This run uses the IHP SG13G2 PDK with a modified .lib file. The gates' delay, capacitance and power values were changed, so the results differ from those of the original IHP SG13G2. The other PDK files (.lef, .gds, wire RC) are unchanged.

--- src/rtl/sr_bank_driver.sv ---
// Drives a bank of SR flip-flops to a target word and verifies it through readback.
// Optional build macro SR_DRV_RETRY_EN enables bounded re-drive after a readback mismatch.
module sr_bank_driver #(
    parameter int unsigned WIDTH     = 8,
    parameter int unsigned MAX_RETRY = 3
) (
    input  logic             clk,
    input  logic             reset,
    input  logic             tgt_valid,
    input  logic [WIDTH-1:0] tgt_data,
    output logic             tgt_ready,
    input  logic [WIDTH-1:0] q_fb,
    output logic [WIDTH-1:0] s,
    output logic [WIDTH-1:0] r,
    output logic             busy,
    output logic             done,
    output logic             err,
    output logic [WIDTH-1:0] err_mask
);

    typedef enum logic [1:0] {
        IDLE   = 2'd0,
        DRIVE  = 2'd1,
        SETTLE = 2'd2,
        CHECK  = 2'd3
    } state_e;

    state_e           state_q, state_d;
    logic [WIDTH-1:0] target_q, target_d;
    logic [WIDTH-1:0] set_q, set_d;
    logic [WIDTH-1:0] clr_q, clr_d;
    logic [WIDTH-1:0] err_mask_q, err_mask_d;
    logic             err_q, err_d;
    logic             match;

`ifdef SR_DRV_RETRY_EN
    localparam int unsigned RW = (MAX_RETRY > 0) ? $clog2(MAX_RETRY + 1) : 1;
    localparam logic [RW-1:0] RETRY_LIMIT = RW'(MAX_RETRY);
    logic [RW-1:0] retry_q, retry_d;
`endif

    assign match = (q_fb == target_q);

    always_comb begin
        state_d    = state_q;
        target_d   = target_q;
        set_d      = set_q;
        clr_d      = clr_q;
        err_d      = err_q;
        err_mask_d = err_mask_q;
`ifdef SR_DRV_RETRY_EN
        retry_d    = retry_q;
`endif
        case (state_q)
            IDLE: begin
                if (tgt_valid) begin
                    target_d   = tgt_data;
                    set_d      = tgt_data & ~q_fb;
                    clr_d      = ~tgt_data & q_fb;
                    err_d      = 1'b0;
                    err_mask_d = '0;
`ifdef SR_DRV_RETRY_EN
                    retry_d    = '0;
`endif
                    // Nothing to set or clear exactly when the bank already holds the target.
                    state_d    = (tgt_data == q_fb) ? CHECK : DRIVE;
                end
            end
            DRIVE:  state_d = SETTLE;
            SETTLE: state_d = CHECK;
            CHECK: begin
                if (match) begin
                    state_d = IDLE;
                end else begin
`ifdef SR_DRV_RETRY_EN
                    if (retry_q < RETRY_LIMIT) begin
                        retry_d = retry_q + 1'b1;
                        set_d   = target_q & ~q_fb;
                        clr_d   = ~target_q & q_fb;
                        state_d = DRIVE;
                    end else begin
                        err_d      = 1'b1;
                        err_mask_d = q_fb ^ target_q;
                        state_d    = IDLE;
                    end
`else
                    err_d      = 1'b1;
                    err_mask_d = q_fb ^ target_q;
                    state_d    = IDLE;
`endif
                end
            end
            default: state_d = IDLE;
        endcase
    end

    always_ff @(posedge clk or posedge reset) begin
        if (reset) begin
            state_q    <= IDLE;
            target_q   <= '0;
            set_q      <= '0;
            clr_q      <= '0;
            err_q      <= 1'b0;
            err_mask_q <= '0;
`ifdef SR_DRV_RETRY_EN
            retry_q    <= '0;
`endif
        end else begin
            state_q    <= state_d;
            target_q   <= target_d;
            set_q      <= set_d;
            clr_q      <= clr_d;
            err_q      <= err_d;
            err_mask_q <= err_mask_d;
`ifdef SR_DRV_RETRY_EN
            retry_q    <= retry_d;
`endif
        end
    end

    // Commands decode from the state register so reset gates them off without a clock edge.
    assign s         = (state_q == DRIVE) ? set_q : '0;
    assign r         = (state_q == DRIVE) ? clr_q : '0;
    assign tgt_ready = (state_q == IDLE);
    assign busy      = (state_q != IDLE);
    assign done      = (state_q == CHECK) && match;
    assign err       = err_q;
    assign err_mask  = err_mask_q;

endmodule

--- config.mk ---
export PLATFORM = ihp-sg13g2
export DESIGN_NAME = sr_bank_driver
export DESIGN_NICKNAME = d
export VERILOG_FILES = /design/src/rtl/sr_bank_driver.sv
export SDC_FILE = /design/constraint.sdc
export NUM_CORES = 1
export LEC_CHECK = 0
export BUFFER_PORTS_ARGS = -buffer_cell sg13g2_buf_2
export CAP_MARGIN = 0
export CORE_MARGIN = 22
export CORE_UTILIZATION = 50
export CTS_CLUSTER_DIAMETER = 60
export CTS_CLUSTER_SIZE = 5
export DETAILED_ROUTE_END_ITERATION = 10
export LIB_FILES = /design/modified/sg13g2_stdcell_typ_1p20V_25C.lib
export MAX_ROUTING_LAYER = Metal4
export PLACE_DENSITY_LB_ADDON = 0.05
export SLEW_MARGIN = 10
export SYNTH_ARGS = -nofsm -noshare
export SYNTH_HDL_FRONTEND = slang
export SYNTH_SLANG_ARGS = --single-unit
export TNS_END_PERCENT = 50
--- constraint.sdc ---
create_clock -name clk -period 0.9 [get_ports clk]
set_clock_uncertainty 0.15 [all_clocks]
set_input_delay 0.18 -clock clk [delete_from_list [all_inputs] [get_ports clk]]
set_output_delay 0.18 -clock clk [all_outputs]
set_load 0.1 [all_outputs]
--- ihp-sg13g2_excerpts/config.mk ---
# Excerpt of ihp-sg13g2/config.mk
# The design's config.mk overrides what is set with ?=.
export DONT_USE_CELLS += \
sg13g2_lgcp_1 \
sg13g2_sighold \
sg13g2_slgcp_1 \
sg13g2_dfrbp_2
export CORE_MARGIN ?= 17.5
export PLACE_DENSITY ?= 0.65
export MIN_ROUTING_LAYER    ?= Metal2
export MAX_ROUTING_LAYER    ?= Metal5
--- ihp-sg13g2_excerpts/tech.lef ---
# Excerpt of ihp-sg13g2/lef/sg13g2_tech.lef
LAYER Metal2
  TYPE ROUTING ;
  DIRECTION VERTICAL ;
  PITCH 0.48 ;
  WIDTH 0.20 ;
END Metal2
LAYER Metal3
  TYPE ROUTING ;
  DIRECTION HORIZONTAL ;
  PITCH 0.42 ;
  WIDTH 0.20 ;
END Metal3
LAYER Metal4
  TYPE ROUTING ;
  DIRECTION VERTICAL ;
  PITCH 0.48 ;
  WIDTH 0.20 ;
END Metal4
LAYER Metal5
  TYPE ROUTING ;
  DIRECTION HORIZONTAL ;
  PITCH 0.42 ;
  WIDTH 0.20 ;
END Metal5
# Excerpt of ihp-sg13g2/lef/sg13g2_stdcell.lef
SITE CoreSite
  CLASS CORE ;
  SIZE 0.48 BY 3.78 ;
END CoreSite
--- ihp-sg13g2_excerpts/setRC.tcl ---
# Excerpt of ihp-sg13g2/setRC.tcl
# kohm/um and pF/um, for estimates until the routed wires are extracted.
set_layer_rc -layer Metal2 -resistance 2.53519E-03 -capacitance 1.69121E-04
set_layer_rc -layer Metal3 -resistance 1.54329E-03 -capacitance 1.82832E-04
set_layer_rc -layer Metal4 -resistance 6.31424E-04 -capacitance 1.66454E-04
set_layer_rc -layer Metal5 -resistance 6.84051E-04 -capacitance 8.57431E-05
set_wire_rc -signal -resistance 2.07259E-03 -capacitance 1.73072E-04
set_wire_rc -clock -resistance 2.48603E-03 -capacitance 1.44812E-04
--- ihp-sg13g2_excerpts/modified/cells.lib ---
/* modified .lib (not the original values) */
/* An excerpt, not the whole library; the values are the modified ones that the flow read. It holds,
   for a selection of cell families, the type with the most total area after synthesis of run 1. It
   also covers part of the worst setup path after synthesis of run 1. Some of that path's arcs have
   their delay table, with only the index points near the path's slews and loads. Of an arc's
   conditions, only those that set its delay on the path are kept. The other tables are samples, cut
   to their first index points. Everything else is left out. */
/* /design/modified/sg13g2_stdcell_typ_1p20V_25C.lib (modified) */
library (sg13g2_stdcell_typ_1p20V_25C) {
  delay_model : table_lookup;
  capacitive_load_unit (1,pf);
  leakage_power_unit : "1pW";
  time_unit : "1ns";
  voltage_unit : "1V";
  input_threshold_pct_fall : 50;
  input_threshold_pct_rise : 50;
  nom_voltage : 1.2;
  output_threshold_pct_fall : 50;
  output_threshold_pct_rise : 50;
  slew_lower_threshold_pct_fall : 20;
  slew_lower_threshold_pct_rise : 20;
  slew_upper_threshold_pct_fall : 80;
  slew_upper_threshold_pct_rise : 80;
  power_lut_template (POWER_7x7ds1) {
    variable_1 : input_transition_time;
    variable_2 : total_output_net_capacitance;
  }
  lu_table_template (TIMING_DELAY_7x7ds1) {
    variable_1 : input_net_transition;
    variable_2 : total_output_net_capacitance;
  }
  power_lut_template (passive_POWER_7x1ds1) {
    variable_1 : input_transition_time;
  }
  cell (sg13g2_a22oi_1) {
    area : 10.8486;
    cell_leakage_power : 113.869;
    pin (Y) {
      direction : "output";
      function : "!((A1*A2)+(B1*B2))";
      max_capacitance : 0.3;
      timing () {
        related_pin : "A1";
        timing_sense : negative_unate;
        timing_type : combinational;
        cell_rise (TIMING_DELAY_7x7ds1) {
          index_1 ("0.0186, 0.0966, 0.174");
          index_2 ("0.001, 0.0234, 0.039");
          values ( \
            "0.0421787, 0.144729, 0.215078", \
            "0.0639818, 0.170708, 0.241348", \
            "0.0769474, 0.192332, 0.263603" \
          );
        }
      }
    }
    pin (A1) {
      direction : "input";
      capacitance : 0.00263807;
      rise_capacitance : 0.00261848;
      fall_capacitance : 0.00265765;
    }
    pin (A2) {
      direction : "input";
      capacitance : 0.00263134;
      rise_capacitance : 0.002675;
      fall_capacitance : 0.00258768;
    }
    pin (B1) {
      direction : "input";
      capacitance : 0.00258219;
      rise_capacitance : 0.00269879;
      fall_capacitance : 0.0024656;
    }
    pin (B2) {
      direction : "input";
      capacitance : 0.00256308;
      rise_capacitance : 0.00261697;
      fall_capacitance : 0.0025092;
    }
  }
  cell (sg13g2_and2_1) {
    area : 9.072;
    cell_leakage_power : 83.9421;
    pin (X) {
      direction : "output";
      function : "(A*B)";
      max_capacitance : 0.3;
      timing () {
        related_pin : "A";
        timing_sense : positive_unate;
        timing_type : combinational;
        cell_rise (TIMING_DELAY_7x7ds1) {
          index_1 ("0.0186, 0.0966, 0.174");
          index_2 ("0.001, 0.0234, 0.039");
          values ( \
            "0.0755791, 0.153993, 0.203815", \
            "0.112275, 0.191799, 0.241534", \
            "0.136357, 0.216822, 0.266815" \
          );
        }
      }
      internal_power () {
        related_pin : "B";
        rise_power (POWER_7x7ds1) {
          index_1 ("0.0186, 0.0966, 0.174");
          index_2 ("0.001, 0.0234");
          values ( \
            "0.00580078, 0.00609955", \
            "0.00561777, 0.00588522", \
            "0.00558443, 0.00580738" \
          );
        }
      }
    }
    pin (A) {
      direction : "input";
      capacitance : 0.00254256;
      rise_capacitance : 0.00254437;
      fall_capacitance : 0.00254074;
    }
    pin (B) {
      direction : "input";
      capacitance : 0.00253612;
      rise_capacitance : 0.0025895;
      fall_capacitance : 0.00248274;
    }
  }
  cell (sg13g2_buf_2) {
    area : 9.072;
    cell_leakage_power : 132.528;
    pin (X) {
      direction : "output";
      function : "A";
      max_capacitance : 0.6;
      timing () {
        related_pin : "A";
        timing_sense : positive_unate;
        timing_type : combinational;
        cell_rise (TIMING_DELAY_7x7ds1) {
          index_1 ("0.0186, 0.0966, 0.174");
          index_2 ("0.001, 0.0468, 0.078");
          values ( \
            "0.0437333, 0.0984376, 0.132574", \
            "0.0729366, 0.128484, 0.162583", \
            "0.0918317, 0.148535, 0.182686" \
          );
        }
      }
    }
    pin (A) {
      direction : "input";
      capacitance : 0.00233114;
      rise_capacitance : 0.00237007;
      fall_capacitance : 0.00229221;
    }
  }
  cell (sg13g2_dfrbpq_1) {
    area : 48.9888;
    cell_leakage_power : 377.782;
    pin (Q) {
      direction : "output";
      function : "IQ";
      max_capacitance : 0.3;
      timing () {
        related_pin : "CLK";
        timing_sense : non_unate;
        timing_type : rising_edge;
        cell_rise (TIMING_DELAY_7x7ds1) {
          index_1 ("0.0186, 0.0966");
          index_2 ("0.001, 0.0234, 0.039");
          values ( \
            "0.115671, 0.163951, 0.196005", \
            "0.143473, 0.192179, 0.224319" \
          );
        }
      }
    }
    pin (CLK) {
      direction : "input";
      capacitance : 0.00229883;
      rise_capacitance : 0.00246456;
      fall_capacitance : 0.00210549;
      internal_power () {
        rise_power (passive_POWER_7x1ds1) {
          index_1 ("0.0186, 0.0966, 0.174");
          values ( \
            "0.0102735, 0.00991427, 0.00993882" \
          );
        }
      }
    }
    pin (D) {
      direction : "input";
      capacitance : 0.00117828;
      rise_capacitance : 0.00116991;
      fall_capacitance : 0.00118667;
    }
    pin (RESET_B) {
      direction : "input";
      capacitance : 0.00422193;
      rise_capacitance : 0.00423017;
      fall_capacitance : 0.00421506;
    }
    ff (IQ,IQN) {
      clear : "RESET_B'";
      clocked_on : "CLK";
      next_state : "D";
    }
  }
  cell (sg13g2_inv_1) {
    area : 5.4432;
    cell_leakage_power : 37.8019;
    pin (Y) {
      direction : "output";
      function : "!(A)";
      max_capacitance : 0.3;
      timing () {
        related_pin : "A";
        timing_sense : negative_unate;
        timing_type : combinational;
        cell_rise (TIMING_DELAY_7x7ds1) {
          index_1 ("0.0186, 0.0966, 0.174");
          index_2 ("0.001, 0.0234");
          values ( \
            "0.0143953, 0.0594278", \
            "0.0278834, 0.0891653", \
            "0.0346215, 0.112721" \
          );
        }
      }
    }
    pin (A) {
      direction : "input";
      capacitance : 0.00220794;
      rise_capacitance : 0.00224778;
      fall_capacitance : 0.0021681;
    }
  }
  cell (sg13g2_mux2_1) {
    area : 18.144;
    cell_leakage_power : 140.413;
    pin (X) {
      direction : "output";
      function : "(!S*A0)+(S*A1)";
      max_capacitance : 0.3;
      timing () {
        related_pin : "A0";
        timing_sense : positive_unate;
        timing_type : combinational;
        cell_rise (TIMING_DELAY_7x7ds1) {
          index_1 ("0.0186, 0.0966");
          index_2 ("0.001, 0.0234, 0.039");
          values ( \
            "0.0723191, 0.136964, 0.177597", \
            "0.104828, 0.169777, 0.210499" \
          );
        }
      }
    }
    pin (A0) {
      direction : "input";
      capacitance : 0.00258591;
      rise_capacitance : 0.0026254;
      fall_capacitance : 0.00254641;
    }
    pin (A1) {
      direction : "input";
      capacitance : 0.00268269;
      rise_capacitance : 0.00272202;
      fall_capacitance : 0.00264336;
    }
    pin (S) {
      direction : "input";
      capacitance : 0.00469679;
      rise_capacitance : 0.00473983;
      fall_capacitance : 0.00465375;
    }
  }
  cell (sg13g2_nand2_1) {
    area : 7.2576;
    cell_leakage_power : 41.4353;
    pin (Y) {
      direction : "output";
      function : "!(A*B)";
      max_capacitance : 0.3;
    }
    pin (A) {
      direction : "input";
      capacitance : 0.00204901;
      rise_capacitance : 0.00207862;
      fall_capacitance : 0.0020194;
    }
    pin (B) {
      direction : "input";
      capacitance : 0.00211447;
      rise_capacitance : 0.00219818;
      fall_capacitance : 0.00203074;
    }
  }
  cell (sg13g2_nand2_2) {
    area : 10.8864;
    pin (Y) {
      direction : "output";
      function : "!(A*B)";
      max_capacitance : 0.6;
      timing () {
        related_pin : "B";
        timing_sense : negative_unate;
        timing_type : combinational;
        cell_fall (TIMING_DELAY_7x7ds1) {
          index_1 ("0.0186, 0.0966");
          index_2 ("0.001, 0.0468");
          values ( \
            "0.0291796, 0.115871", \
            "0.0498993, 0.148033" \
          );
        }
      }
    }
    pin (A) {
      direction : "input";
      capacitance : 0.00397005;
      rise_capacitance : 0.0040358;
      fall_capacitance : 0.00390431;
    }
    pin (B) {
      direction : "input";
      capacitance : 0.00405632;
      rise_capacitance : 0.00422614;
      fall_capacitance : 0.0038865;
    }
  }
  cell (sg13g2_nor2_1) {
    area : 7.2576;
    pin (Y) {
      direction : "output";
      function : "!(A+B)";
      max_capacitance : 0.3;
      timing () {
        related_pin : "B";
        timing_sense : negative_unate;
        timing_type : combinational;
        cell_rise (TIMING_DELAY_7x7ds1) {
          index_1 ("0.0186, 0.0966");
          index_2 ("0.039, 0.0648, 0.108");
          values ( \
            "0.185743, 0.292452, 0.471195", \
            "0.211234, 0.318354, 0.497398" \
          );
        }
      }
    }
    pin (A) {
      direction : "input";
      capacitance : 0.0031319;
      rise_capacitance : 0.00310255;
      fall_capacitance : 0.00316126;
    }
    pin (B) {
      direction : "input";
      capacitance : 0.00300663;
      rise_capacitance : 0.00308255;
      fall_capacitance : 0.0029307;
    }
  }
  cell (sg13g2_nor4_2) {
    area : 21.7728;
    cell_leakage_power : 97.7721;
    pin (Y) {
      direction : "output";
      function : "!(A+B+C+D)";
      max_capacitance : 0.6;
      timing () {
        related_pin : "A";
        timing_sense : negative_unate;
        timing_type : combinational;
        cell_rise (TIMING_DELAY_7x7ds1) {
          index_1 ("0.0186, 0.0966");
          index_2 ("0.001, 0.0468");
          values ( \
            "0.0800669, 0.278002", \
            "0.0983952, 0.296726" \
          );
        }
      }
    }
    pin (A) {
      direction : "input";
      capacitance : 0.00593165;
      rise_capacitance : 0.00586312;
      fall_capacitance : 0.00600016;
    }
    pin (B) {
      direction : "input";
      capacitance : 0.00588867;
      rise_capacitance : 0.0058708;
      fall_capacitance : 0.00590654;
    }
    pin (C) {
      direction : "input";
      capacitance : 0.00584222;
      rise_capacitance : 0.00587115;
      fall_capacitance : 0.00581329;
    }
    pin (D) {
      direction : "input";
      capacitance : 0.00569999;
      rise_capacitance : 0.00589024;
      fall_capacitance : 0.00550974;
    }
  }
  cell (sg13g2_o21ai_1) {
    area : 9.072;
    cell_leakage_power : 53.1888;
    pin (Y) {
      direction : "output";
      function : "!((A1+A2)*B1)";
      max_capacitance : 0.3;
      timing () {
        related_pin : "A1";
        timing_sense : negative_unate;
        timing_type : combinational;
        cell_rise (TIMING_DELAY_7x7ds1) {
          index_1 ("0.0186, 0.0966");
          index_2 ("0.001, 0.0234");
          values ( \
            "0.0741941, 0.248226", \
            "0.105837, 0.284196" \
          );
        }
      }
      internal_power () {
        related_pin : "B1";
        rise_power (POWER_7x7ds1) {
          index_1 ("0.0186, 0.0966");
          index_2 ("0.001, 0.0234");
          values ( \
            "0.00189875, 0.00247455", \
            "0.0017268, 0.00220992" \
          );
        }
      }
    }
    pin (A1) {
      direction : "input";
      capacitance : 0.00289953;
      rise_capacitance : 0.00297919;
      fall_capacitance : 0.00281987;
    }
    pin (A2) {
      direction : "input";
      capacitance : 0.00287292;
      rise_capacitance : 0.00303368;
      fall_capacitance : 0.00271215;
    }
    pin (B1) {
      direction : "input";
      capacitance : 0.00276028;
      rise_capacitance : 0.00283767;
      fall_capacitance : 0.00268289;
    }
  }
  cell (sg13g2_xor2_1) {
    area : 14.5152;
    cell_leakage_power : 90.5603;
    pin (X) {
      direction : "output";
      function : "(A^B)";
      max_capacitance : 0.3;
      timing () {
        related_pin : "B";
        timing_sense : positive_unate;
        timing_type : combinational;
        when : "!A";
        cell_fall (TIMING_DELAY_7x7ds1) {
          index_1 ("0.0186, 0.0966, 0.174");
          index_2 ("0.001, 0.0234, 0.039");
          values ( \
            "0.0591041, 0.103569, 0.129259", \
            "0.0818899, 0.12741, 0.153319", \
            "0.0974061, 0.144071, 0.170291" \
          );
        }
      }
    }
    pin (A) {
      direction : "input";
      capacitance : 0.00511329;
      rise_capacitance : 0.00517415;
      fall_capacitance : 0.00505242;
    }
    pin (B) {
      direction : "input";
      capacitance : 0.00457069;
      rise_capacitance : 0.00464293;
      fall_capacitance : 0.00449846;
    }
  }
}
Results with the modified .lib:
=== Yosys cells after proc, flatten, opt, wreduce, memory -nomap -nowiden ===
Cells that the tools add are included.

* Mux-type cells: 11
* Equality and inequality tests: 7
* Bitwise operators: 5
* Reductions and logical operators: 6

{| class="wikitable"
|+ Operator list
! kind !! number
|-
| 2-to-1 mux 8 bit || 4
|-
| bitwise AND 8 bit || 2
|-
| == test 8 bit || 2
|-
| inverter 8 bit || 2
|-
| case mux 8 bit (2 select lines) || 1
|-
| case mux 2 bit (4 select lines) || 1
|-
| XOR 8 bit || 1
|-
| == test 2 bit, second input constant || 2
|-
| 2-to-1 mux 2 bit || 2
|-
| inequality test 2 bit, second input constant || 2
|-
| nonzero test 2 bit || 2
|-
| AND reduction 3 bit || 1
|-
| == test 2 x 1 -> 1 bit, second input constant || 1
|-
| logical NOT 2 bit || 1
|-
| 2-to-1 mux 1 bit || 2
|-
| case mux 1 bit (2 select lines) || 1
|-
| AND reduction 2 bit || 1
|-
| logical AND 1 bit || 1
|}

* Input bits: 19
* Output and inout bits: 28
* Flip-flop bits (word level): 35

=== Logic depth before layout (Yosys ltp) ===
Gate-level depths: netlist of run 1.

* Word-level depth: 4
* Gate-level depth with buffers: 5
* Depth with buffers taken out: 4

=== Worst setup path after synthesis of run 1 ===
OpenSTA, ideal clock, no wires.

* Kind: in2out
* Start: input q_fb[3]
* End: output done
* Path slack: -0.350 ns
* Stages on the path: 4
* Arrival time: 0.920 ns
* Data required time: 0.570 ns
* Cell sequence: xor2_1 nor4_2 nand2_2 nor2_1

* Cells in the longest elaborated chain, start to end: 2

{| class="wikitable"
|+ Ends and longest elaborated chain
! element !! line !! text
|-
| start, declared || 12 || <nowiki>input logic [WIDTH-1:0] q_fb,</nowiki>
|-
| == test 8 bit || 42 || <nowiki>assign match = (q_fb == target_q);</nowiki>
|-
| logical AND 1 bit || 126 || <nowiki>assign done = (state_q == CHECK) && match;</nowiki>
|-
| end, declared || 16 || <nowiki>output logic done,</nowiki>
|}

Every way passes these cells.

=== Worst setup path after layout of run 1 ===
* Start: register target_q[7]
* End: output done

* Cells in the longest elaborated chain, start to end: 2

{| class="wikitable"
|+ Ends and longest elaborated chain
! element !! line !! text
|-
| start, declared || 29 || <nowiki>logic [WIDTH-1:0] target_q, target_d;</nowiki>
|-
| start signal, assigned || 110 || <nowiki>target_q <= target_d;</nowiki>
|-
| == test 8 bit || 42 ||
|-
| logical AND 1 bit || 126 ||
|}

Every way passes these cells.

=== Cells and area after synthesis of run 1, for the excerpt's cell types ===
{| class="wikitable"
|+ Cells by type
! cell type !! number !! area (µm²)
|-
| dfrbpq_1 || 35 || 1714.6
|-
| and2_1 || 25 || 226.8
|-
| o21ai_1 || 24 || 217.7
|-
| nand2_1 || 27 || 196.0
|-
| mux2_1 || 7 || 127.0
|-
| xor2_1 || 8 || 116.1
|-
| a22oi_1 || 8 || 86.8
|-
| nor4_2 || 2 || 43.5
|-
| buf_2 || 4 || 36.3
|-
| nand2_2 || 2 || 21.8
|-
| nor2_1 || 3 || 21.8
|-
| inv_1 || 2 || 10.9
|-
| types not in the excerpt (11) || 36 || 382.8
|-
| all cells || 183 || 3202.1
|}

=== Cell delays on the worst setup path before layout of run 1 ===
OpenSTA, ideal clock, no wires.

* Kind: in2out
* Arrival at the input port: 0.1800 ns

{| class="wikitable"
|+ Arcs
! cell type !! arc !! edge in and out !! input transition (ns) !! fanout !! load capacitance (pF) !! arc delay (ns) !! output arrival (ns)
|-
| xor2_1 || B->X || fall->fall || 0.0000 || 2 || 0.0086 || 0.0686 || 0.2486
|-
| nor4_2 || A->Y || fall->rise || 0.0514 || 2 || 0.0069 || 0.1131 || 0.3618
|-
| nand2_2 || B->Y || rise->fall || 0.0876 || 9 || 0.0255 || 0.0993 || 0.4610
|-
| nor2_1 || B->Y || fall->rise || 0.0821 || 1 || 0.1000 || 0.4594 || 0.9204
|}

* Arrival time: 0.9204 ns
* Data required time: 0.5700 ns
* Path slack: -0.3504 ns

Results with the modified .lib:
==> flow_metrics.env, run 1 <==
export IMPL_outcome="finished with violations"
export IMPL_violations="setup timing"
export IMPL_syn_inst=183
export IMPL_reg2reg_setup_slack_ns=-0.06
export IMPL_cp_start_kind="register"
export IMPL_p_leak_uw=0.0810
export IMPL_grt_start_max_net_pins=9
export IMPL_ys_types=23
export IMPL_final_common_cell="buf_1"
export IMPL_synthMuxAreaShare_pct=4.59
export IMPL_die_x_um=124
export IMPL_final_cell_count_no_fill=292
export IMPL_synth_compound_area_share_pct=10.6
export IMPL_worstPathArrival_ns=0.73
export IMPL_whs_endpoint="set_q[2]$_DFFE_PP0P_"
export IMPL_num_rows=20
export IMPL_critPathSlowestCell="dfrbpq_2"
export IMPL_grt_pass1_vias=1663
export IMPL_yosysWarnings=1
export IMPL_rsz0062_at_grt="true"
export IMPL_fmax_mhz=940
export IMPL_critPathMaxFanout=2
export IMPL_die_area_sq_um=15400
export IMPL_die_h_um=124
export IMPL_drc=0
export IMPL_layout_nets=306
export IMPL_cts_tree="built"
export IMPL_syn_num_nets=202
export IMPL_rr_startpoint="target_q[7]$_DFFE_PP0P_"
export IMPL_path_class="register to output pin"
export IMPL_antenna_cells=0
export IMPL_ios=47
export IMPL_setup_ws_ns=-0.164
export IMPL_syn_cell_area_sq_um=3200
export IMPL_layout_area_seq_sq_um=1720
export IMPL_slew_violations=0
export IMPL_cts_buffers=9
export IMPL_worst_pin_slew_ns=0.171
export IMPL_setup_viol=26
export IMPL_coreArea_sq_um=6020
export IMPL_worstHoldStart="tgt_data[2]"
export IMPL_drv_cap=0
export IMPL_slowest_delay_ns=0.14
export IMPL_maxSlewHeadroom_pct=93.2
export IMPL_finish_utilization_pct=77.5
export IMPL_synth_comb_area_leader="simple AND/OR/NAND/NOR gates"
export IMPL_fillers=263
export IMPL_cpLargestDelayFamily="simple AND/OR/NAND/NOR gates"
export IMPL_yosysSeqAreaShare_pct=53.5
export IMPL_final_cell_mix="buf_1, buf_2, dfrbpq_1"
export IMPL_drv_fanout=0
export IMPL_crit_chain="xor2_1 > nor4_2 > nand2_2 > nor2_2 > buf_8"
export IMPL_globalRoute_totalOverflow=0
export IMPL_wl_per_cell_um=24.0
export IMPL_hold_violations=0
export IMPL_antenna_found_initial=0
export IMPL_min_period_ns=1.06
export IMPL_syn_avg_cell_area_sq_um=17.5
export IMPL_gp_congestion=0.667
export IMPL_required_ns=0.57
export IMPL_viasPerCell=5.59
export IMPL_start_util_pct=53.2
export IMPL_htreeDepth=3
export IMPL_post_route_period_util_pct=118
export IMPL_reg2reg_depth=7
export IMPL_routed_wl_mm=7.02
export IMPL_dr_total_vias=1632
export IMPL_clock_sinks=35
export IMPL_synthXorXnorAreaFrac_pct=6.35
export IMPL_ant_nets=0
export IMPL_p_per_area_nw_per_um2=1550
export IMPL_drive_gt1_share_pct=36.3
export IMPL_crit_buf_inv=1
export IMPL_track_usage_pct=8.60
export IMPL_clkSlewWorstSetupHoldPaths_ns=0.03
export IMPL_cts_root_buf="buf_4"
export IMPL_place_inst=261
export IMPL_ys_flop_type="dfrbpq_1"
export IMPL_area_growth_pct=45.7
export IMPL_holdWs_ns=0.0418
export IMPL_drtIter0Drc=64
export IMPL_io_buffer_count=46
export IMPL_irDropWorstVdd_mv=15.1
export IMPL_synth_seq_cells=35
export IMPL_fin_total_pwr_uw=7240
export IMPL_grt_pass1_wl_mm=10.6
export IMPL_crit_start="target_q[7]$_DFFE_PP0P_"
export IMPL_taps=0
export IMPL_hold_depth=3
export IMPL_cts_path_max_buffers=2
export IMPL_multiInputGateArea_sq_um=1430
export IMPL_drtPass1Iterations=4
export IMPL_dp_hpwl_mm=5.30
export IMPL_hp_class="input pin to register"
export IMPL_r2r_end="err_mask[7]$_DFFE_PP0P_"
export IMPL_synth_simple_area_share_pct=22.1
export IMPL_clk_latency_ns=0.16
export IMPL_end_kind="output pin"
-- report_power, final --
group | internal (uW) | switching, uW | total (uW)
registers | 2920 | 259 | 3180
logic | 1230 | 2070 | 3310
clock network | 427 | 334 | 761
total | 4580 | 2670 | 7240
-- final cells by class --
cell class / instances / area share (%)
clock buffers: 16 / 4.08
inverters: 2 / 0.350
multi-input cells: 137 / 30.7
flip-flops and latches: 35 / 36.9
repair buffers: 102 / 27.9
-- worst max-delay path by stage --
| stage | to | slack (ns) | cells after the start |
|---|---|---|---|
| final | done | -0.16 | 5 |
| after global routing | done | -0.22 | 5 |
| after CTS | done | -0.17 | 5 |
| after detailed placement | err_mask[7]$_DFFE_PP0P_ | -0.09 | 6 |
| after global placement | done | -0.07 | 6 |
| after floorplan | done | -0.15 | 4 |
-- synth_stat cells (2+ instances only) --
master     n  area [sq um]
a21o_1     2          25.4
a22oi_1    8          86.8
and2_1    25           227
buf_1      4          29.0
buf_2      4          36.3
dfrbpq_1  35          1710
inv_1      2          10.9
mux2_1     7           127
nand2_1   27           196
nand2_2    2          21.8
nand2b_1  16           145
nand4_1    2          21.8
nor2_1     3          21.8
nor4_2     2          43.5
o21ai_1   24           218
xnor2_1    6          87.1
xor2_1     8           116
-- tightest hold or removal path, stage by stage --
cell      delay (ns)
buf_2           0.05
nand2b_1        0.04
o21ai_1         0.05
-- per-layer routing --
layer / wire length (um) / vias to the layer above / global-route usage [%]
Metal1: - / 851 / -
Metal2: 4080 / 743 / 16.5
Metal3: 2840 / 38 / 9.11
Metal4: 104 / 0 / 0
Metal5: 0 / - / -
-- per-stage QoR --
stage / setup slack (ns) / setup TNS [ns] / instance area (sq um)
floorplan: -0.151 / -2.55 / 3310
global placement: -0.0722 / -0.456 / 4210
detailed placement: -0.0885 / -0.739 / 4210
CTS: -0.165 / -1.99 / 4480
global route: -0.216 / -3.74 / 4670
finish: -0.164 / -2.56 / 4670
-- sequential cells by signal, summed over array words and instances, names as in the netlist --
signal,count
err_mask,8
target_q,8
err,1
set_q,8
clr_q,8
state_q,2
-- cell families after synthesis --
kind of cell	after synthesis
flip-flops	35
AND/OR/NAND/NOR	80
multiplexers	8
AO/OA/AOI/OAI	35
XOR/XNOR	14
buffers and inverters	11
-- timing repair --
action                                  4_1_cts  5_1_grt
hold buffers                                  1        0
setup buffers                                 4       11
cloned                                        0        0
endpoints found under the setup margin       20       42
resized for setup                             5       14
endpoints found under the hold margin         1        0
pin swaps                                     8       16
Note: power is estimated with default switching activity, not from simulation.
==> run 2, diff against run 1 <==
- PLACE_DENSITY: default -> 0.74
- PLACE_DENSITY_LB_ADDON: 0.05 -> default
- RECOVER_POWER: default -> 25
Results with the modified .lib:
==> run 2 against run 1 <==
Against the previous run:
- the flow still finishes with violations (setup timing)
- via count decreased by 3.7%
- die area did not move
- final area is 4.4% lower
- hold slack got worse by 0.021 ns
- global-route usage is 0.13 points lower
- sequential power is essentially flat
- largest cell class unchanged
- highest routed layer unchanged
==> flow_metrics.env, run 2 (synthesis gave the netlist of run 1 again) <==
export IMPL_dp_hpwl_mm=5.37
export IMPL_hold_violations=0
export IMPL_required_ns=0.57
export IMPL_post_route_period_util_pct=117
export IMPL_p_sw_share_pct=37.1
export IMPL_outcome="finished with violations"
export IMPL_worst_pin_slew_ns=0.169
export IMPL_drv_cap=0
export IMPL_die_h_um=124
export IMPL_grt_use_metal3_pct=8.90
export IMPL_p_leak_uw=0.0851
export IMPL_metal4_usage_pct=0
export IMPL_p_per_area_nw_per_um2=1570
export IMPL_internal_power_uw=4410
export IMPL_routed_wl_mm=6.59
export IMPL_setup_ws_ns=-0.157
export IMPL_grt_pass1_vias=1695
export IMPL_globalRoute_totalOverflow=0
export IMPL_ios=47
export IMPL_layout_nets=296
export IMPL_drv_fanout=0
export IMPL_irDropWorstVdd_mv=40.7
export IMPL_die_area_sq_um=15400
export IMPL_min_period_ns=1.06
export IMPL_grt_pass1_wl_mm=10.6
export IMPL_dr_total_vias=1571
export IMPL_final_cell_count_no_fill=282
export IMPL_antenna_cells=0
export IMPL_drtIter0Drc=77
export IMPL_track_usage_pct=8.47
export IMPL_wl_per_cell_um=23.4
export IMPL_worstPathArrival_ns=0.73
export IMPL_gp_congestion=0.677
export IMPL_cp_start_kind="register"
export IMPL_end_kind="output pin"
export IMPL_cts_buffers=9
export IMPL_area_growth_pct=39.4
export IMPL_die_x_um=124
export IMPL_coreArea_sq_um=6020
export IMPL_violations="setup timing"
export IMPL_finalInstanceArea_sq_um=4460
export IMPL_clkPwrFrac_pct=10.8
export IMPL_start_util_pct=53.2
export IMPL_drc=0
export IMPL_viasPerCell=5.57
export IMPL_cts_tree="built"
export IMPL_drtPass1Iterations=4
export IMPL_fmax_mhz=946
export IMPL_clk_latency_ns=0.16
export IMPL_rsz0062_at_grt="true"
export IMPL_taps=0
export IMPL_netSwitchingPower_uw=2600
export IMPL_fin_total_pwr_uw=7000
export IMPL_ant_nets=0
export IMPL_cts_path_max_buffers=2
export IMPL_clock_sinks=35
export IMPL_grt_use_metal2_pct=16.4
export IMPL_setup_viol=25
export IMPL_p_comb_share_pct=44.2
export IMPL_grt_start_max_net_pins=9
export IMPL_tns_ns=-1.82
export IMPL_placed_area_sq_um=4200
export IMPL_finish_utilization_pct=74.1
export IMPL_critPathMaxFanout=2
export IMPL_htreeDepth=3
export IMPL_num_rows=20
export IMPL_cts_root_buf="buf_4"
export IMPL_antenna_found_initial=0
export IMPL_place_inst=259
export IMPL_slew_violations=0
export IMPL_grt_busiest_layer="Metal2"
export IMPL_maxSlewHeadroom_pct=93.3
export IMPL_path_class="register to output pin"
export IMPL_io_buffer_count=46
export IMPL_clkSlewWorstSetupHoldPaths_ns=0.03
export IMPL_share_seq_of_total_power_pct=45.1
export IMPL_drive_gt1_share_pct=36.5
export IMPL_hp_class="input pin to register"
export IMPL_final_common_cell="buf_2"
export IMPL_final_cell_mix="buf_2, buf_1, dfrbpq_1"
==> run 2: metal layers <==
| layer | vias to the layer above | wire [um] |
|---|---|---|
| Metal1 | 833 | - |
| Metal2 | 719 | 3790 |
| Metal3 | 19 | 2710 |
| Metal4 | 0 | 89 |
| Metal5 | - | 0 |
==> run 2: critical path, cell delays in order, from the launching register on <==
cell and delay, ns:
dfrbpq_2 0.14, xor2_1 0.09, nor4_2 0.13, nand2_2 0.07, nor2_2 0.05, buf_8 0.08
==> run 2: power groups by stage <==
stage	sequential (uW)	clock, uW	combinational, uW
2_1_floorplan	3680	0	1590
3_5_place_dp	3170	0	2960
5_1_grt	3210	833	3280
6_report	3160	754	3090
3_3_place_gp	3130	0	2890
4_1_cts	3150	765	3120
==> run 2: final timing paths <==
kind,startpoint,cells past startpoint,slack (ns),endpoint
hold / removal,tgt_valid,3,0.02,state_q[0]$_DFFE_PP0P_
min in group asynchronous,reset,2,0.06,target_q[4]$_DFFE_PP0P_
setup reg to reg,target_q[2]$_DFFE_PP0P_,5,-0.03,err_mask[2]$_DFFE_PP0P_
setup / recovery,target_q[2]$_DFFE_PP0P_,5,-0.16,done
hold reg to reg,clr_q[4]$_DFFE_PP0P_,2,0.07,clr_q[4]$_DFFE_PP0P_
max in group asynchronous,reset,4,0.17,set_q[4]$_DFFE_PP0P_
==> run 2: stage by stage <==
stage | hold WS (ns) | setup WS (ns)
after global routing | 0.00869 | -0.201
after global placement | 0.0591 | -0.0660
final | 0.0209 | -0.157
after detailed placement | 0.0634 | -0.116
after CTS | 0.0121 | -0.152
after floorplan | 0.0342 | -0.151
==> run 2: cell type report <==
class | count | area (sq um)
repair buffers | 92 | 1100
multi-input cells | 137 | 1440
fillers | 266 | 1560
flip-flops and latches | 35 | 1720
clock buffers | 16 | 191
inverters | 2 | 16.3
==> run 2: timing repair <==
| item | 4_1_cts | 5_1_grt |
|---|---|---|
| hold buffers | 0 | 0 |
| setup buffers | 12 | 2 |
| resized for setup | 6 | 6 |
| endpoints found under the hold margin | 0 | 0 |
| pin swaps | 13 | 6 |
| endpoints found under the setup margin | 26 | 37 |
==> run 3, diff against run 2 <==
- CORE_ASPECT_RATIO: default -> 1.1
Results with the modified .lib:
==> run 3 against run 2 <==
Against the previous run:
- the flow still finishes with violations (setup timing)
- combinational power up 2%
- global-route usage down 0.15 points
- hold slack better by 0.010 ns
- critical path depth unchanged
- flip-flop and latch count unchanged
- sequential power about the same
- routed wire length down 4.4%
- via count down 2.0%
- count of clock-buffer cells in the layout unchanged
- final area up 1.3%
- critical path type unchanged
- critical endpoint unchanged
- largest cell class unchanged
- largest power group is now combinational logic
==> flow_metrics.env, run 3 (synthesis gave the netlist of run 1 again) <==
export IMPL_outcome="finished with violations"
export IMPL_violations="setup timing"
export IMPL_cts_root_buf="buf_4"
export IMPL_place_inst=261
export IMPL_required_ns=0.57
export IMPL_antenna_found_initial=0
export IMPL_clk_latency_ns=0.16
export IMPL_drv_fanout=0
export IMPL_final_cell_mix="buf_2, buf_1, dfrbpq_1"
export IMPL_min_period_ns=1.05
export IMPL_wl_metal2_mm=3.44
export IMPL_final_common_cell="buf_2"
export IMPL_layout_nets=297
export IMPL_grt_pass1_wl_mm=9.69
export IMPL_cts_path_max_buffers=2
export IMPL_dp_hpwl_mm=4.80
export IMPL_crit_start="target_q[2]$_DFFE_PP0P_"
export IMPL_viasPerCell=5.44
export IMPL_drc=0
export IMPL_die_x_um=120
export IMPL_dr_wl_metal3_mm=2.73
export IMPL_worstPathArrival_ns=0.72
export IMPL_slew_violations=0
export IMPL_ant_nets=0
export IMPL_routed_wl_mm=6.30
export IMPL_holdWs_ns=0.0312
export IMPL_grt_pass1_vias=1625
export IMPL_maxSlewHeadroom_pct=93.3
export IMPL_antenna_cells=0
export IMPL_cts_tree="built"
export IMPL_htreeDepth=3
export IMPL_ios=47
export IMPL_drive_gt1_share_pct=35.3
export IMPL_setup_ws_ns=-0.154
export IMPL_dr_total_vias=1539
export IMPL_rr_startpoint="target_q[2]$_DFFE_PP0P_"
export IMPL_p_per_area_nw_per_um2=1570
export IMPL_cts_buffers=9
export IMPL_final_cell_count_no_fill=283
export IMPL_track_usage_pct=8.32
export IMPL_gp_congestion=0.637
export IMPL_end_kind="output pin"
export IMPL_globalRoute_totalOverflow=0
export IMPL_fillers=284
export IMPL_worstHoldStart="tgt_data[3]"
export IMPL_drv_cap=0
export IMPL_cp_start_kind="register"
export IMPL_drtPass1Iterations=3
export IMPL_post_route_period_util_pct=117
export IMPL_crit_buf_inv=1
export IMPL_metal4WireLength_um=125
export IMPL_io_buffer_count=46
export IMPL_area_growth_pct=41.2
export IMPL_slowest_delay_ns=0.14
export IMPL_rsz0062_at_grt="true"
export IMPL_critPathMaxFanout=2
export IMPL_clock_sinks=35
export IMPL_cpLargestDelayFamily="simple AND/OR/NAND/NOR gates"
export IMPL_fmax_mhz=949
export IMPL_die_h_um=128
export IMPL_wl_per_cell_um=22.3
export IMPL_hold_violations=0
export IMPL_path_class="register to output pin"
export IMPL_die_area_sq_um=15400
export IMPL_start_util_pct=50.8
export IMPL_taps=0
export IMPL_p_leak_uw=0.0944
export IMPL_grt_start_max_net_pins=9
export IMPL_crit_chain="xor2_1 > nor4_2 > nand2_2 > nor2_2 > buf_8"
export IMPL_clkSlewWorstSetupHoldPaths_ns=0.03
export IMPL_critPathSlowestCell="dfrbpq_2"
export IMPL_drtIter0Drc=62
export IMPL_irDropWorstVdd_mv=10.8
export IMPL_hp_class="input pin to register"
export IMPL_num_rows=22
export IMPL_coreArea_sq_um=6310
export IMPL_worst_pin_slew_ns=0.169
export IMPL_setup_viol=21
==> run 3: cell count changes in the layout (fill, tap and decap cells not counted) <==
cell           delta
buf_16            +2
a21oi_1           +1
a21oi_2           -1
buf_1             +1
buf_2             -1
buf_4             -1
buf_8             -1
dfrbpq_1          +1
dfrbpq_2          -1
dlygate4sd3_1     +1
==> run 3: layout make-up <==
| class | count | area (sq um) | share of cell area, % |
|---|---|---|---|
| Inverter | 2 | 16.3 | 0.361 |
| Multi-Input combinational cell | 137 | 1430 | 31.7 |
| Clock buffer | 16 | 191 | 4.21 |
| Sequential cell | 35 | 1720 | 38.0 |
| Timing Repair Buffer | 93 | 1160 | 25.7 |
==> run 3: final timing paths <==
path,endpoint,slack (ns),depth (start not counted)
max,done,-0.15,5
min,set_q[3]$_DFFE_PP0P_,0.03,3
max reg2reg,err_mask[1]$_DFFE_PP0P_,-0.01,6
min reg2reg,set_q[5]$_DFFE_PP0P_,0.07,2
max in group asynchronous,set_q[1]$_DFFE_PP0P_,0.34,3
min in group asynchronous,err_mask[3]$_DFFE_PP0P_,0.19,3
==> run 3: timing repair <==
item / in CTS / in global routing
pin swaps: 10 / 11
setup buffers: 0 / 5
gates resized for setup: 8 / 7
hold buffers: 1 / 0
hold endpoints to repair: 1 / 0
setup endpoints to repair: 20 / 28
==> run 3: per-stage QoR <==
step | instance area, sq um | utilization [%] | total power (uW) | worst slack (ns) | setup TNS (ns)
3_3_place_gp | 4170 | 66.1 | 6040 | -0.0641 | -0.400
5_1_grt | 4520 | 71.7 | 7420 | -0.215 | -3.28
2_1_floorplan | 3310 | - | 5270 | -0.151 | -2.55
3_5_place_dp | 4170 | 66.1 | 6090 | -0.0742 | -0.540
6_report | 4520 | 71.7 | 7090 | -0.154 | -2.06
4_1_cts | 4440 | 70.5 | 7010 | -0.153 | -2.32
==> run 3: metal layers <==
layer,up-vias,track usage [%],share of wire [%]
Metal1,838,-,-
Metal3,23,9.19,43
Metal4,0,0,2.0
Metal2,678,15.5,55
Metal5,-,-,0
==> run 3: where the power goes <==
group | switching [uW] | total (uW) | internal [uW]
clock | 348 | 776 | 428
combinational | 2010 | 3160 | 1160
sequential | 238 | 3150 | 2910
==> run 3: worst min-delay path, stage by stage <==
cell	delay (ns)
buf_2	0.05
nand2b_1	0.03
o21ai_1	0.05
